File: src/rtl/ex_stage_pipeline.sv
`default_nettype none
// ============================================================================
//  Module   : ex_stage_pipeline
//  Brief    : Execute-stage slice of the 32-bit pipelined datapath.
//             ID->EX register, operand-B mux + 4-function ALU with
//             {Neg, Zero} flags, and EX->MEM register.
//  Revision : 1.0  initial release
// ============================================================================
module ex_stage_pipeline #(
    parameter int N = 32
) (
    input  logic         CLK,
    input  logic         RST,

    // ID->EX inputs from decode
    input  logic [N-1:0] RD1_i,
    input  logic [N-1:0] RD2_i,
    input  logic [N-1:0] Extend_i,
    input  logic [3:0]   A3_i,
    input  logic         RF_WE_i,
    input  logic         BranchSelect_i,
    input  logic         ALUOpBSelect_i,
    input  logic [1:0]   ALUControl_i,
    input  logic         SetFlags_i,
    input  logic         MemWE_i,
    input  logic         WBSelect_i,

    // EX-stage outputs
    output logic [N-1:0] ALUResult_ex,
    output logic [1:0]   ALUFlags_ex,
    output logic         BranchSelect_ex,
    output logic         SetFlags_ex,

    // MEM-stage outputs
    output logic [N-1:0] AluResult_o,
    output logic [N-1:0] RD2_o,
    output logic [3:0]   A3_o,
    output logic         RF_WE_o,
    output logic         MemWE_o,
    output logic         WBSelect_o
);

    localparam logic [1:0] C_ALU_ADD = 2'b00;
    localparam logic [1:0] C_ALU_SUB = 2'b01;
    localparam logic [1:0] C_ALU_AND = 2'b10;
    localparam logic [1:0] C_ALU_OR  = 2'b11;

    // ------------------------------------------------------------------
    // ID->EX register state
    // ------------------------------------------------------------------
    logic [N-1:0] id_rd1_q;
    logic [N-1:0] id_rd2_q;
    logic [N-1:0] id_ext_q;
    logic [3:0]   id_a3_q;
    logic         id_rf_we_q;
    logic         id_branch_q;
    logic         id_opb_sel_q;
    logic [1:0]   id_alu_ctl_q;
    logic         id_set_flags_q;
    logic         id_mem_we_q;
    logic         id_wb_sel_q;

    // ------------------------------------------------------------------
    // EX->MEM register state and its next-state values
    // ------------------------------------------------------------------
    logic [N-1:0] mem_alu_q,    mem_alu_d;
    logic [N-1:0] mem_rd2_q,    mem_rd2_d;
    logic [3:0]   mem_a3_q,     mem_a3_d;
    logic         mem_rf_we_q,  mem_rf_we_d;
    logic         mem_mem_we_q, mem_mem_we_d;
    logic         mem_wb_sel_q, mem_wb_sel_d;

    // ALU datapath
    logic [N-1:0] alu_b;
    logic [N-1:0] alu_res;

    // ID->EX register: loads every decode output each cycle, no stall/flush
    always_ff @(posedge CLK or posedge RST) begin
        if (RST) begin
            id_rd1_q       <= '0;
            id_rd2_q       <= '0;
            id_ext_q       <= '0;
            id_a3_q        <= '0;
            id_rf_we_q     <= 1'b0;
            id_branch_q    <= 1'b0;
            id_opb_sel_q   <= 1'b0;
            id_alu_ctl_q   <= '0;
            id_set_flags_q <= 1'b0;
            id_mem_we_q    <= 1'b0;
            id_wb_sel_q    <= 1'b0;
        end else begin
            id_rd1_q       <= RD1_i;
            id_rd2_q       <= RD2_i;
            id_ext_q       <= Extend_i;
            id_a3_q        <= A3_i;
            id_rf_we_q     <= RF_WE_i;
            id_branch_q    <= BranchSelect_i;
            id_opb_sel_q   <= ALUOpBSelect_i;
            id_alu_ctl_q   <= ALUControl_i;
            id_set_flags_q <= SetFlags_i;
            id_mem_we_q    <= MemWE_i;
            id_wb_sel_q    <= WBSelect_i;
        end
    end

    // Operand-B select and ALU; all arithmetic wraps modulo 2^N, carry dropped
    always_comb begin
        alu_b   = id_opb_sel_q ? id_ext_q : id_rd2_q;
        alu_res = '0;
        case (id_alu_ctl_q)
            C_ALU_ADD: alu_res = id_rd1_q + alu_b;
            C_ALU_SUB: alu_res = id_rd1_q - alu_b;
            C_ALU_AND: alu_res = id_rd1_q & alu_b;
            C_ALU_OR:  alu_res = id_rd1_q | alu_b;
            default:   alu_res = '0;
        endcase
    end

    // Flags are always computed; SetFlags only tells downstream whether to latch them
    assign ALUResult_ex    = alu_res;
    assign ALUFlags_ex     = {alu_res[N-1], (alu_res == '0)};
    assign BranchSelect_ex = id_branch_q;
    assign SetFlags_ex     = id_set_flags_q;

    // EX->MEM next state; store data is RD2 even when the ALU used the immediate
    always_comb begin
        mem_alu_d    = alu_res;
        mem_rd2_d    = id_rd2_q;
        mem_a3_d     = id_a3_q;
        mem_rf_we_d  = id_rf_we_q;
        mem_mem_we_d = id_mem_we_q;
        mem_wb_sel_d = id_wb_sel_q;
    end

    // EX->MEM register: branch/flag controls terminate at EX and are not carried
    always_ff @(posedge CLK or posedge RST) begin
        if (RST) begin
            mem_alu_q    <= '0;
            mem_rd2_q    <= '0;
            mem_a3_q     <= '0;
            mem_rf_we_q  <= 1'b0;
            mem_mem_we_q <= 1'b0;
            mem_wb_sel_q <= 1'b0;
        end else begin
            mem_alu_q    <= mem_alu_d;
            mem_rd2_q    <= mem_rd2_d;
            mem_a3_q     <= mem_a3_d;
            mem_rf_we_q  <= mem_rf_we_d;
            mem_mem_we_q <= mem_mem_we_d;
            mem_wb_sel_q <= mem_wb_sel_d;
        end
    end

    assign AluResult_o = mem_alu_q;
    assign RD2_o       = mem_rd2_q;
    assign A3_o        = mem_a3_q;
    assign RF_WE_o     = mem_rf_we_q;
    assign MemWE_o     = mem_mem_we_q;
    assign WBSelect_o  = mem_wb_sel_q;

endmodule
`default_nettype wire

File: config.mk
export PLATFORM = asap7
export DESIGN_NAME = ex_stage_pipeline
export DESIGN_NICKNAME = d
export VERILOG_FILES = /design/src/rtl/ex_stage_pipeline.sv
export SDC_FILE = /design/constraint.sdc
export NUM_CORES = 1
export LEC_CHECK = 0
export ABC_AREA = 1
export BUFFER_PORTS_ARGS = -buffer_cell BUFx2_ASAP7_75t_R
export CAP_MARGIN = 10
export CORE_MARGIN = 0.5
export CORE_UTILIZATION = 53
export CORNER = BC
export CTS_CLUSTER_SIZE = 24
export DETAILED_ROUTE_END_ITERATION = 8
export GPL_TIMING_DRIVEN = 1
export PLACE_DENSITY_LB_ADDON = 0.08
export SLEW_MARGIN = 20
export SYNTH_ARGS = -nofsm -noshare
export SYNTH_HDL_FRONTEND = slang
export SYNTH_SLANG_ARGS = --single-unit
File: constraint.sdc
# times in ps, capacitances in fF
create_clock -name CLK -period 460 [get_ports CLK]
set_clock_uncertainty 20 [all_clocks]
set_input_delay 23 -clock CLK [delete_from_list [all_inputs] [get_ports CLK]]
set_output_delay 23 -clock CLK [all_outputs]
set_load 1 [all_outputs]
==> metrics.md, run 1 <==
| Metric | Value |
|---|---|
| Grt ovf | `0` |
| Max-slew violation count | `0` |
| Area contributors post-synth | `DFFASRHQNx1, NAND2x1, AOI21x1` |
| M4 Wirelength | `917 um` |
| Final Hold Viols | `0` |
| Skew-Pair Late Insertion Delay | `69 ps` |
| FP Rows | `67` |
| DRC violations left | `0` |
| Inserted Clock Buffers | `17` |
| Leak | `150 nW` |
| CP arrival | `511 ps` |
| DRT Wirelength | `6.01 mm` |
| Clock Path Buffers | `2` |
| Seq/Total Area, Yosys | `0.387` |
| Via total after detailed routing | `18200` |
| Final number of setup-violating endpoints | `26` |
| Reg2reg setup slack | `6 ps` |
| Die width | `19.2 um` |
| Fin crit period | `554 ps` |
| Clock slew seen by the registers of the worst setup and hold paths | `16 ps` |
| Die Ht | `19.2 um` |
| Largest net degree at the start of global routing | `50` |
| Mean post-synth cell area | `0.128 sq um` |
| Dpl hpwl | `3.14 mm` |
| Hold Startpoint | `RD1_i[10]` |
| Most frequent cells in the layout | `BUFx2, INVx1, NAND2x1` |
| Reg2reg end | `AluResult_o[28]` |
| RSZ-0062 raised after global routing | `yes` |
| Remaining antenna violation count | `0` |
| Worst setup margin | `-93.9 ps` |
| Top cell type's share of synthesized area | `0.387` |
| First-pass GRT wire length | `7.48 mm` |
| Top Ports | `217` |
| Slew @ Worst Pin | `174 ps` |
| CTS tree | `built` |
| Fin crit share | `1.20` |
| Worst slew margin relative to its limit | `0.456` |
| Fill cell count | `1260` |
| CTS HTree Levels | `4` |
| Initial Util | `0.535` |
| Yosys synthesis warning count | `1` |
| Failing checks | `negative setup slack` |
| Uppermost layer routed | `M5` |
| Max cap viols | `0` |
| Share of cells above drive strength 1 | `0.499` |
| Area Growth Syn to Fin | `58.6%` |
| 1st-pass router iterations | `4` |
| Via density per instance | `6.54` |
| Mapped Cells | `1365` |
| GRT Overall Usage | `0.163` |
| Ys async rst share | `1.00` |
| M3 wire length | `3.16 mm` |
| Clock root buffer | `BUFx4` |
| Post-synth top area cell | `DFFASRHQNx1` |
| Setup_tns | `-1329 ps` |
| Routed length per placed instance | `2.16 um` |
| Wl on M2 | `1.74 mm` |
| Core area | `327 sq um` |
| Max IR drop VDD | `4.20 mV` |
| Reg2Reg Launch Point | `id_opb_sel_q` |
| Crit Path Category | `register to primary output` |
| RePlAce Congestion | `0.601` |
| R2R depth | `24` |
| Setup crit start kind | `register` |
| Power Total | `1.91 mW` |
| Leading cell type in the layout, fill and taps excluded | `BUFx2` |
| N_diodes | `0` |
| Number of port buffers | `216` |
| Clock sinks | `179` |
| Die Footprint | `368 sq um` |
| Worst hold margin | `5.31 ps` |
| Vias in the first global route | `14800` |
| PwrDens | `6880 mW/mm^2` |
| Hold Crit Class | `primary input to register` |
| DR iter-0 viols | `318` |
| Final layout net count | `2747` |
| FMAX | `1810 MHz` |
| #FFs+latches synth | `179` |
| Status | `finished with violations` |
| Setup crit end kind | `primary output` |
| Synthesized area | `175 sq um` |
| Synth Flop Type | `DFFASRHQNx1` |
| CP Data Required Time | `417 ps` |
| Hold Path Depth | `7` |
| Post-synth cell types | `36` |
| Hold Path End | `id_rd1_q[10]` |
| Crit Path Max Fanout | `10` |
## kinds of logic (layout without fill, tap and decap cells)
family                     count (synthesis)  count (layout)  synth area share
AOI/OAI and AO/OA                        332             332             0.213
DFF                                      179             179             0.387
other                                      1             179          0.000250
buffers and inverters                    318            1424            0.0882
xor gates and xnor gates                  37              37            0.0339
adders and majority gates                  9               9           0.00716
and+or+nand+nor                          489             489             0.270
## repair_timing
action | in CTS | in global routing
endpoints found under the setup margin | 23 | 26
hold buffers | 421 | 232
setup buffers | 27 | 34
gates resized for setup | 40 | 33
pin swaps | 45 | 37
cloned | 0 | 2
endpoints found under the hold margin | 179 | 58
## worst max path at each step
stage                 start                to  slack [ps]  cells after the start
2_1_floorplan  id_opb_sel_q  ALUResult_ex[31]          -5                     24
3_3_place_gp   id_opb_sel_q    ALUFlags_ex[0]          -8                     23
3_5_place_dp   id_opb_sel_q    ALUFlags_ex[0]         -10                     23
4_1_cts        id_opb_sel_q    ALUFlags_ex[0]         -73                     27
5_1_grt        id_opb_sel_q    ALUFlags_ex[0]        -102                     24
6_report       id_opb_sel_q    ALUFlags_ex[0]         -94                     25
## Yosys cell counts (3+ instances only)
library cell	number
OAI21x1	127
AND2x2	34
INVx2	5
INVx1	285
AOI21x1	127
AND3x1	5
NOR2x2	6
NAND2x2	15
OA211x2	20
OR3x1	4
XOR2x2	36
AO21x1	41
OR2x2	4
NOR3x1	8
MAJx2	8
BUFx3	3
NOR2x1	142
DFFASRHQNx1	179
NAND3x1	36
OA21x2	14
BUFx2	17
NAND2x1	232
## registers in the layout, summed over array words and instances, names as in the netlist, 2 cells and up
register,cells
id_rd1_q,32
AluResult_o,32
A3_o,4
id_ext_q,32
RD2_o,32
id_rd2_q,32
id_a3_q,4
id_alu_ctl_q,2
## layer usage
metal	GRT usage	vias to the layer above
M7	0	-
M6	0	0
M5	0.0323	0
M4	0.0376	232
M3	0.359	1839
M2	0.363	9549
M1	-	6568
## critical path: stages (launching register included)
cell and delay, ps:
DFFASRHQNx1 44, BUFx6f 23, BUFx6f 24, NAND2x1 14, NAND2x1 17, NAND2x1 19, NOR2x2 13, NAND2x1 15
NOR2x1 16, NAND2x2 17, NAND2x2 11, XOR2x2 27, XOR2x2 29, INVx1 9, NAND2x1 17, BUFx3 17
NOR2x1 10, NAND2x1 12, NOR2x1 9, NOR2x1 9, NAND2x1 9, AOI21x1 10, AOI21x1 13, NAND3x1 17
NOR3x1 12, BUFx2 16
## power breakdown
group | switching (mW) | total (mW) | internal, mW
combinational | 0.455 | 0.855 | 0.400
sequential | 0.0248 | 0.542 | 0.517
clock | 0.255 | 0.514 | 0.259
total | 0.735 | 1.91 | 1.18
## metrics by stage
step	setup slack (ps)	utilization	instances	instance area (sq um)
floorplan	-5.03	-	1543	183
global placement	-8.23	0.659	2035	216
detailed placement	-10.2	0.659	2035	216
CTS	-72.9	0.782	2515	256
global route	-102	0.849	2783	278
finish	-93.9	0.849	2783	278
## cell type report
| type | instances | area [sq um] | area share |
|---|---|---|---|
| Tap cell | 134 | 3.91 | 0.0141 |
| Multi-Input combinational cell | 867 | 94.1 | 0.339 |
| Timing Repair Buffer | 1100 | 85.6 | 0.308 |
| Sequential cell | 179 | 67.9 | 0.244 |
| Inverter | 292 | 13.2 | 0.0476 |
| Clock inverter | 12 | 1.36 | 0.00488 |
| Tie cell | 179 | 7.83 | 0.0282 |
| Clock buffer | 20 | 3.95 | 0.0142 |
Note: power is estimated with default switching activity, not from simulation.
==> run 2, diff against run 1 <==
--- a/config.mk
+++ b/config.mk
@@ -14,6 +14,7 @@
 export CTS_CLUSTER_SIZE = 24
 export DETAILED_ROUTE_END_ITERATION = 8
 export GPL_TIMING_DRIVEN = 1
+export MAX_ROUTING_LAYER = M5
 export PLACE_DENSITY_LB_ADDON = 0.08
 export SLEW_MARGIN = 20
 export SYNTH_ARGS = -nofsm -noshare
==> metrics.md, run 2 (same netlist as run 1, synthesis figures left out) <==
| Metric | Value |
|---|---|
| Status | `finished with violations` |
| Failing checks | `negative setup slack` |
| DRC violations left | `0 (unchanged)` |
| Final Util | `0.855 (+0.00610)` |
| Fin crit period | `556 ps (+1.72 ps)` |
| Fill cell count | `1234 (-2.1%)` |
| Setup crit start kind | `register` |
| Hold Crit Class | `primary input to register` |
| Worst slew margin relative to its limit | `0.430 (-0.0259)` |
| Final Hold Viols | `0 (unchanged)` |
| Grt ovf | `0 (unchanged)` |
| Largest net degree at the start of global routing | `50 (unchanged)` |
| PwrDens | `6900 mW/mm^2 (+0.32%)` |
| Slew @ Worst Pin | `182 ps (+8.28 ps)` |
| Fin cells | `2804 (+0.75%)` |
| CTS tree | `built` |
| Most frequent cells in the layout | `BUFx2, INVx1, BUFx3` |
| Top Ports | `217 (unchanged)` |
| Share of cells above drive strength 1 | `0.504 (+0.00506)` |
| Remaining antenna violation count | `0 (unchanged)` |
| N_diodes | `0 (unchanged)` |
| Clock slew seen by the registers of the worst setup and hold paths | `14 ps (-2 ps)` |
| Crit Path Category | `register to primary output` |
| Die width | `19.2 um (unchanged)` |
| Clock Path Buffers | `2 (unchanged)` |
| DP Area | `216 sq um (about the same)` |
| Sequential Area | `67.9 sq um (unchanged)` |
| CP arrival | `513 ps (+2 ps)` |
| Clock root buffer | `BUFx4` |
| Clock sinks | `179 (unchanged)` |
| GRT Overall Usage | `0.212 (+0.0494)` |
| Crit Path Max Fanout | `7 (-3)` |
| Dpl cells | `2037 (+0.098%)` |
| DRT Wirelength | `6.17 mm (+2.7%)` |
| Via density per instance | `6.54 (about the same)` |
| FP Rows | `67 (unchanged)` |
| RSZ-0062 raised after global routing | `yes` |
| Max IR drop VDD | `3.87 mV (-7.8%)` |
| Core area | `327 sq um (unchanged)` |
| Number of port buffers | `216 (unchanged)` |
| Setup crit end kind | `primary output` |
| Die Footprint | `368 sq um (unchanged)` |
| Via total after detailed routing | `18300 (+0.80%)` |
| 1st-pass router iterations | `4 (unchanged)` |
| DR iter-0 viols | `393 (+24%)` |
| FMAX | `1800 MHz (-0.31%)` |
| Vias in the first global route | `15000 (+0.77%)` |
| RePlAce Congestion | `0.679 (+13%)` |
| Final layout net count | `2768 (+0.76%)` |
| Leading cell type in the layout, fill and taps excluded | `BUFx2` |
| Skew-Pair Late Insertion Delay | `68 ps (about the same)` |
| Area Growth Syn to Fin | `59.7%` |
| Leak | `152 nW (+0.94%)` |
| Worst setup margin | `-95.7 ps (-1.72 ps)` |
| Worst slack, placed | `-8.56 ps (+1.69 ps)` |
| CP Data Required Time | `417 ps (about the same)` |
| Max cap viols | `0 (unchanged)` |
| First-pass GRT wire length | `7.49 mm (about the same)` |
| Fin crit share | `1.21 (+0.00374)` |
| Initial Util | `0.535 (unchanged)` |
| Inserted Clock Buffers | `17 (unchanged)` |
| Max-slew violation count | `0 (unchanged)` |
| Dpl hpwl | `3.11 mm (-0.89%)` |
| Final number of setup-violating endpoints | `26 (unchanged)` |
| Routed length per placed instance | `2.20 um (+1.9%)` |
| CTS HTree Levels | `4 (unchanged)` |
| Die Ht | `19.2 um (unchanged)` |
| Multi-input combinational cell area | `94.2 sq um (about the same)` |
| Final Cell Area | `280 sq um (+0.72%)` |
## run 2: cell types whose count changed in the layout (fill, tap and decap cells not counted), moves of 2 or more
| cell | before | now |
|---|---|---|
| BUFx3 | 209 | 228 |
| BUFx2 | 865 | 870 |
| INVx5 | 6 | 2 |
| INVx2 | 15 | 18 |
| BUFx6f | 21 | 19 |
| INVx1 | 272 | 270 |
## run 2: path summary, 6_finish.rpt
kind                       slack (ps)  cells after the start               to          from
max                               -96                     24   ALUFlags_ex[0]  id_opb_sel_q
min                                 6                      7      id_rd1_q[5]      RD1_i[5]
max reg2reg                         7                     24  AluResult_o[28]  id_opb_sel_q
min reg2reg                        13                      1          MemWE_o   id_mem_we_q
max in group asynchronous         302                      7     id_ext_q[31]           RST
min in group asynchronous           9                      6     id_rd1_q[16]           RST
## run 2: stage by stage
step / hold slack (ps) / total power [mW] / TNS [ps]
floorplan: -6.97 / 1.02 / -9.00
global placement: 4.01 / 1.21 / -4.23
detailed placement: 4.09 / 1.21 / -8.56
CTS: -43.9 / 1.81 / -890
global route: 3.43 / 1.97 / -1680
finish: 5.61 / 1.93 / -1404
## run 2: layout make-up
class / count / share of cell area
Timing Repair Buffer: 1121 / 0.312
Clock inverter: 9 / 0.00370
Clock buffer: 23 / 0.0155
Inverter: 292 / 0.0473
Tie cell: 179 / 0.0280
Sequential cell: 179 / 0.243
Tap cell: 134 / 0.0140
Multi-Input combinational cell: 867 / 0.337
## run 2: per-layer routing
metal,part of all wire,vias up,wire length [um],track usage
M5,0.040,0,248,0.0388
M4,0.14,244,877,0.0269
M3,0.53,1834,3260,0.367
M2,0.29,9645,1780,0.357
M1,-,6611,-,-
M6,0,0,0,-
M7,0,-,0,-
## run 2: power by group
part	internal, mW	leakage, nW	total, mW	switching, mW
sequential	0.517	21.3	0.542	0.0248
combinational	0.410	126	0.871	0.461
clock	0.273	4.68	0.518	0.245
total	1.20	152	1.93	0.731
## run 2: repair_timing
| item | 4_1_cts | 5_1_grt |
|---|---|---|
| hold endpoints to repair | 185 | 58 |
| gates resized for setup | 37 | 38 |
| gates cloned | 0 | 1 |
| hold buffers | 421 | 238 |
| setup endpoints to repair | 23 | 26 |
| pin swaps | 49 | 45 |
| setup buffers | 33 | 42 |
## run 2: worst max-delay path, cell delays in order, from the launching register on
cell	delay, ps
DFFASRHQNx1	44
BUFx6f	22
BUFx3	21
NAND2x2	9
OAI21x1	19
NAND2x1	20
NOR2x1	17
NAND2x1	16
NOR2x1	18
AOI21x1	16
BUFx3	17
XOR2x2	26
NOR2x1	9
OAI21x1	16
AOI21x1	21
NAND2x1	18
OAI21x1	14
BUFx3	16
AOI21x1	9
AOI21x1	15
NAND3x1	15
NOR3x1	17
NAND2x1	14
NOR3x1	9
BUFx2	16
==> run 3, diff against run 2 <==
==> constraint.sdc (replaced) <==
# times in ps, capacitances in fF
create_clock -name CLK -period 460 [get_ports CLK]
set_clock_uncertainty 20 [all_clocks]
set_input_delay 69 -clock CLK [delete_from_list [all_inputs] [get_ports CLK]]
set_output_delay 69 -clock CLK [all_outputs]
set_load 1 [all_outputs]
==> metrics.md, run 3 (same netlist as run 1, synthesis figures left out) <==
| Metric | Value |
|---|---|
| Via total after detailed routing | `14700 (-20%)` |
| Number of port buffers | `216 (unchanged)` |
| Max cap viols | `0 (unchanged)` |
| Switching Fraction | `0.381 (+0.00282)` |
| Reg power frac | `0.293 (+0.012)` |
| Reg2Reg Launch Point | `id_opb_sel_q` |
| Dpl hpwl | `3.17 mm (+1.9%)` |
| Final number of setup-violating endpoints | `30 (+15%)` |
| Initial Util | `0.535 (unchanged)` |
| Worst slew margin relative to its limit | `0.339 (-0.0905)` |
| Routed length per placed instance | `1.70 um (-23%)` |
| Fin crit period | `583 ps (+27.4 ps)` |
| Crit Path Category | `register to primary output` |
| CTS tree | `built` |
| Leading cell type in the layout, fill and taps excluded | `BUFx2` |
| M4 Wirelength | `331 um (-62%)` |
| RePlAce Congestion | `0.631 (-7.1%)` |
| Area Growth Syn to Fin | `46.7%` |
| Combinational power share | `0.442 (-0.009)` |
| FMAX | `1720 MHz (-4.7%)` |
| Final Hold Viols | `0 (unchanged)` |
| Worst slack, placed | `-57.0 ps (-48.4 ps)` |
| DR iter-0 viols | `142 (-64%)` |
| Share of cells above drive strength 1 | `0.434 (-0.0705)` |
| Dpl cells | `2173 (+6.7%)` |
| Status | `finished with violations` |
| CTS HTree Levels | `4 (unchanged)` |
| Failing checks | `negative setup slack` |
| PwrDens | `7170 mW/mm^2 (+3.8%)` |
| Clock sinks | `179 (unchanged)` |
| Hold Crit Class | `primary input to register` |
| Uppermost layer routed | `M5` |
| NetSw | `0.703 mW (-3.9%)` |
| Crit path from | `id_opb_sel_q` |
| Worst hold margin | `3.33 ps (-2.28 ps)` |
| Worst setup margin | `-123 ps (-27.4 ps)` |
| Core area | `327 sq um (unchanged)` |
| Clock share of power | `0.266 (-0.002)` |
| 1st-pass router iterations | `3 (-1)` |
| DRC violations left | `0 (unchanged)` |
| Setup crit start kind | `register` |
| Vias in the first global route | `14300 (-4.7%)` |
| RSZ-0062 raised after global routing | `yes` |
| Crit Path Max Fanout | `4 (-3)` |
| M3 wire length | `2.35 mm (-28%)` |
| FP Rows | `67 (unchanged)` |
| Final Util | `0.786 (-0.0694)` |
| Max IR drop VDD | `3.60 mV (-6.9%)` |
| Clock Path Buffers | `2 (unchanged)` |
| CP Data Required Time | `371 ps (-46 ps)` |
| Most frequent cells in the layout | `BUFx2, BUFx3, INVx1` |
| Final layout net count | `2430 (-12%)` |
| GRT Overall Usage | `0.183 (-0.0290)` |
| Slew @ Worst Pin | `211 ps (+29.0 ps)` |
| Remaining antenna violation count | `0 (unchanged)` |
| Clock slew seen by the registers of the worst setup and hold paths | `16 ps (about the same)` |
| Hold Startpoint | `Extend_i[16]` |
| First-pass GRT wire length | `6.58 mm (-12%)` |
| N_diodes | `0 (unchanged)` |
| Die width | `19.2 um (unchanged)` |
| Inserted Clock Buffers | `17 (unchanged)` |
| Internal power | `1.14 mW (-5.1%)` |
| Wl on M2 | `1.39 mm (-22%)` |
| Die Ht | `19.2 um (unchanged)` |
| CP arrival | `494 ps (-19 ps)` |
| DRT Wirelength | `4.18 mm (-32%)` |
| Skew-Pair Late Insertion Delay | `67 ps (about the same)` |
| Fin crit share | `1.27 (+0.0595)` |
| Leak | `140 nW (-7.7%)` |
| Largest net degree at the start of global routing | `70 (+40%)` |
| Setup crit end kind | `primary output` |
| Clock root buffer | `BUFx4` |
| Via density per instance | `5.96 (-8.9%)` |
| Grt ovf | `0 (unchanged)` |
| Top Ports | `217 (unchanged)` |
| Die Footprint | `368 sq um (unchanged)` |
| Max-slew violation count | `0 (unchanged)` |
| Fin cells | `2466 (-12%)` |
## run 3: changes by cell type in the layout (fill, tap and decap cells not counted), moves of 4 or more
cell     previous run  this run
BUFx2             870       436
BUFx3             228       320
INVx5               2         6
BUFx6f             19        24
NAND2x1           212       207
NAND2x2            35        40
## run 3: final cells by class
class / count / area [sq um]
clock inverter: 13 / 2.42
fill: 1620 / 70.2
clock buffer: 19 / 3.51
tie: 179 / 7.83
sequential: 179 / 67.9
inverter: 292 / 13.2
tap: 134 / 3.91
timing repair buffer: 782 / 63.9
timing repair inverter: 1 / 0.102
multi-input combinational: 867 / 94.3
## run 3: timing repair
action,CTS,global route
endpoints found under the setup margin,29,30
pin swaps,30,43
hold buffers,216,8
gates resized for setup,27,41
gates cloned,0,3
setup buffers,9,28
endpoints found under the hold margin,108,8
## run 3: metal layers
layer | track usage | up-vias
M3 | 0.323 | 736
M2 | 0.302 | 7886
M4 | 0.0261 | 138
M1 | - | 5935
M5 | 0.0299 | 0
M7 | - | -
M6 | - | 0
## run 3: worst max-delay path: stages, from the launching register on
cell and delay (ps):
DFFASRHQNx1 48, BUFx2 23, BUFx3 19, NAND2x2 9, OAI21x1 15, NAND2x1 15, NOR2x1 14, NAND2x2 15
BUFx6f 15, BUFx6f 13, OAI21x1 14, AND2x2 22, OAI21x1 12, BUFx3 17, NAND2x1 8, NAND2x1 16
OAI21x1 19, AOI21x1 20, INVx1 11, AOI21x1 12, OR2x2 17, AOI21x1 9, NAND2x1 13, NOR2x1 10
NAND2x1 12, NOR3x1 9, BUFx2 16
## run 3: power by group through the flow
stage | Sequential [mW] | Combinational (mW) | Clock [mW]
final | 0.539 | 0.814 | 0.489
after global routing | 0.541 | 0.848 | 0.510
after CTS | 0.539 | 0.781 | 0.492
after detailed placement | 0.550 | 0.730 | 0
after global placement | 0.549 | 0.724 | 0
after floorplan | 0.554 | 0.471 | 0
## run 3: metrics by stage
stage | cell area [sq um] | total power, mW | TNS, ps
floorplan | 183 | 1.02 | -273
global placement | 228 | 1.27 | -480
detailed placement | 228 | 1.28 | -554
CTS | 252 | 1.81 | -2268
global route | 257 | 1.90 | -2905
finish | 257 | 1.84 | -2308
## run 3: worst paths after layout
path | end | slack, ps | cells after the start
max | ALUFlags_ex[0] | -123 | 26
max reg2reg | AluResult_o[30] | 23 | 26
max in group asynchronous | RD2_o[8] | 288 | 3
min reg2reg | RD2_o[27] | 11 | 1
min | id_ext_q[16] | 3 | 3
min in group asynchronous | RD2_o[1] | 9 | 2
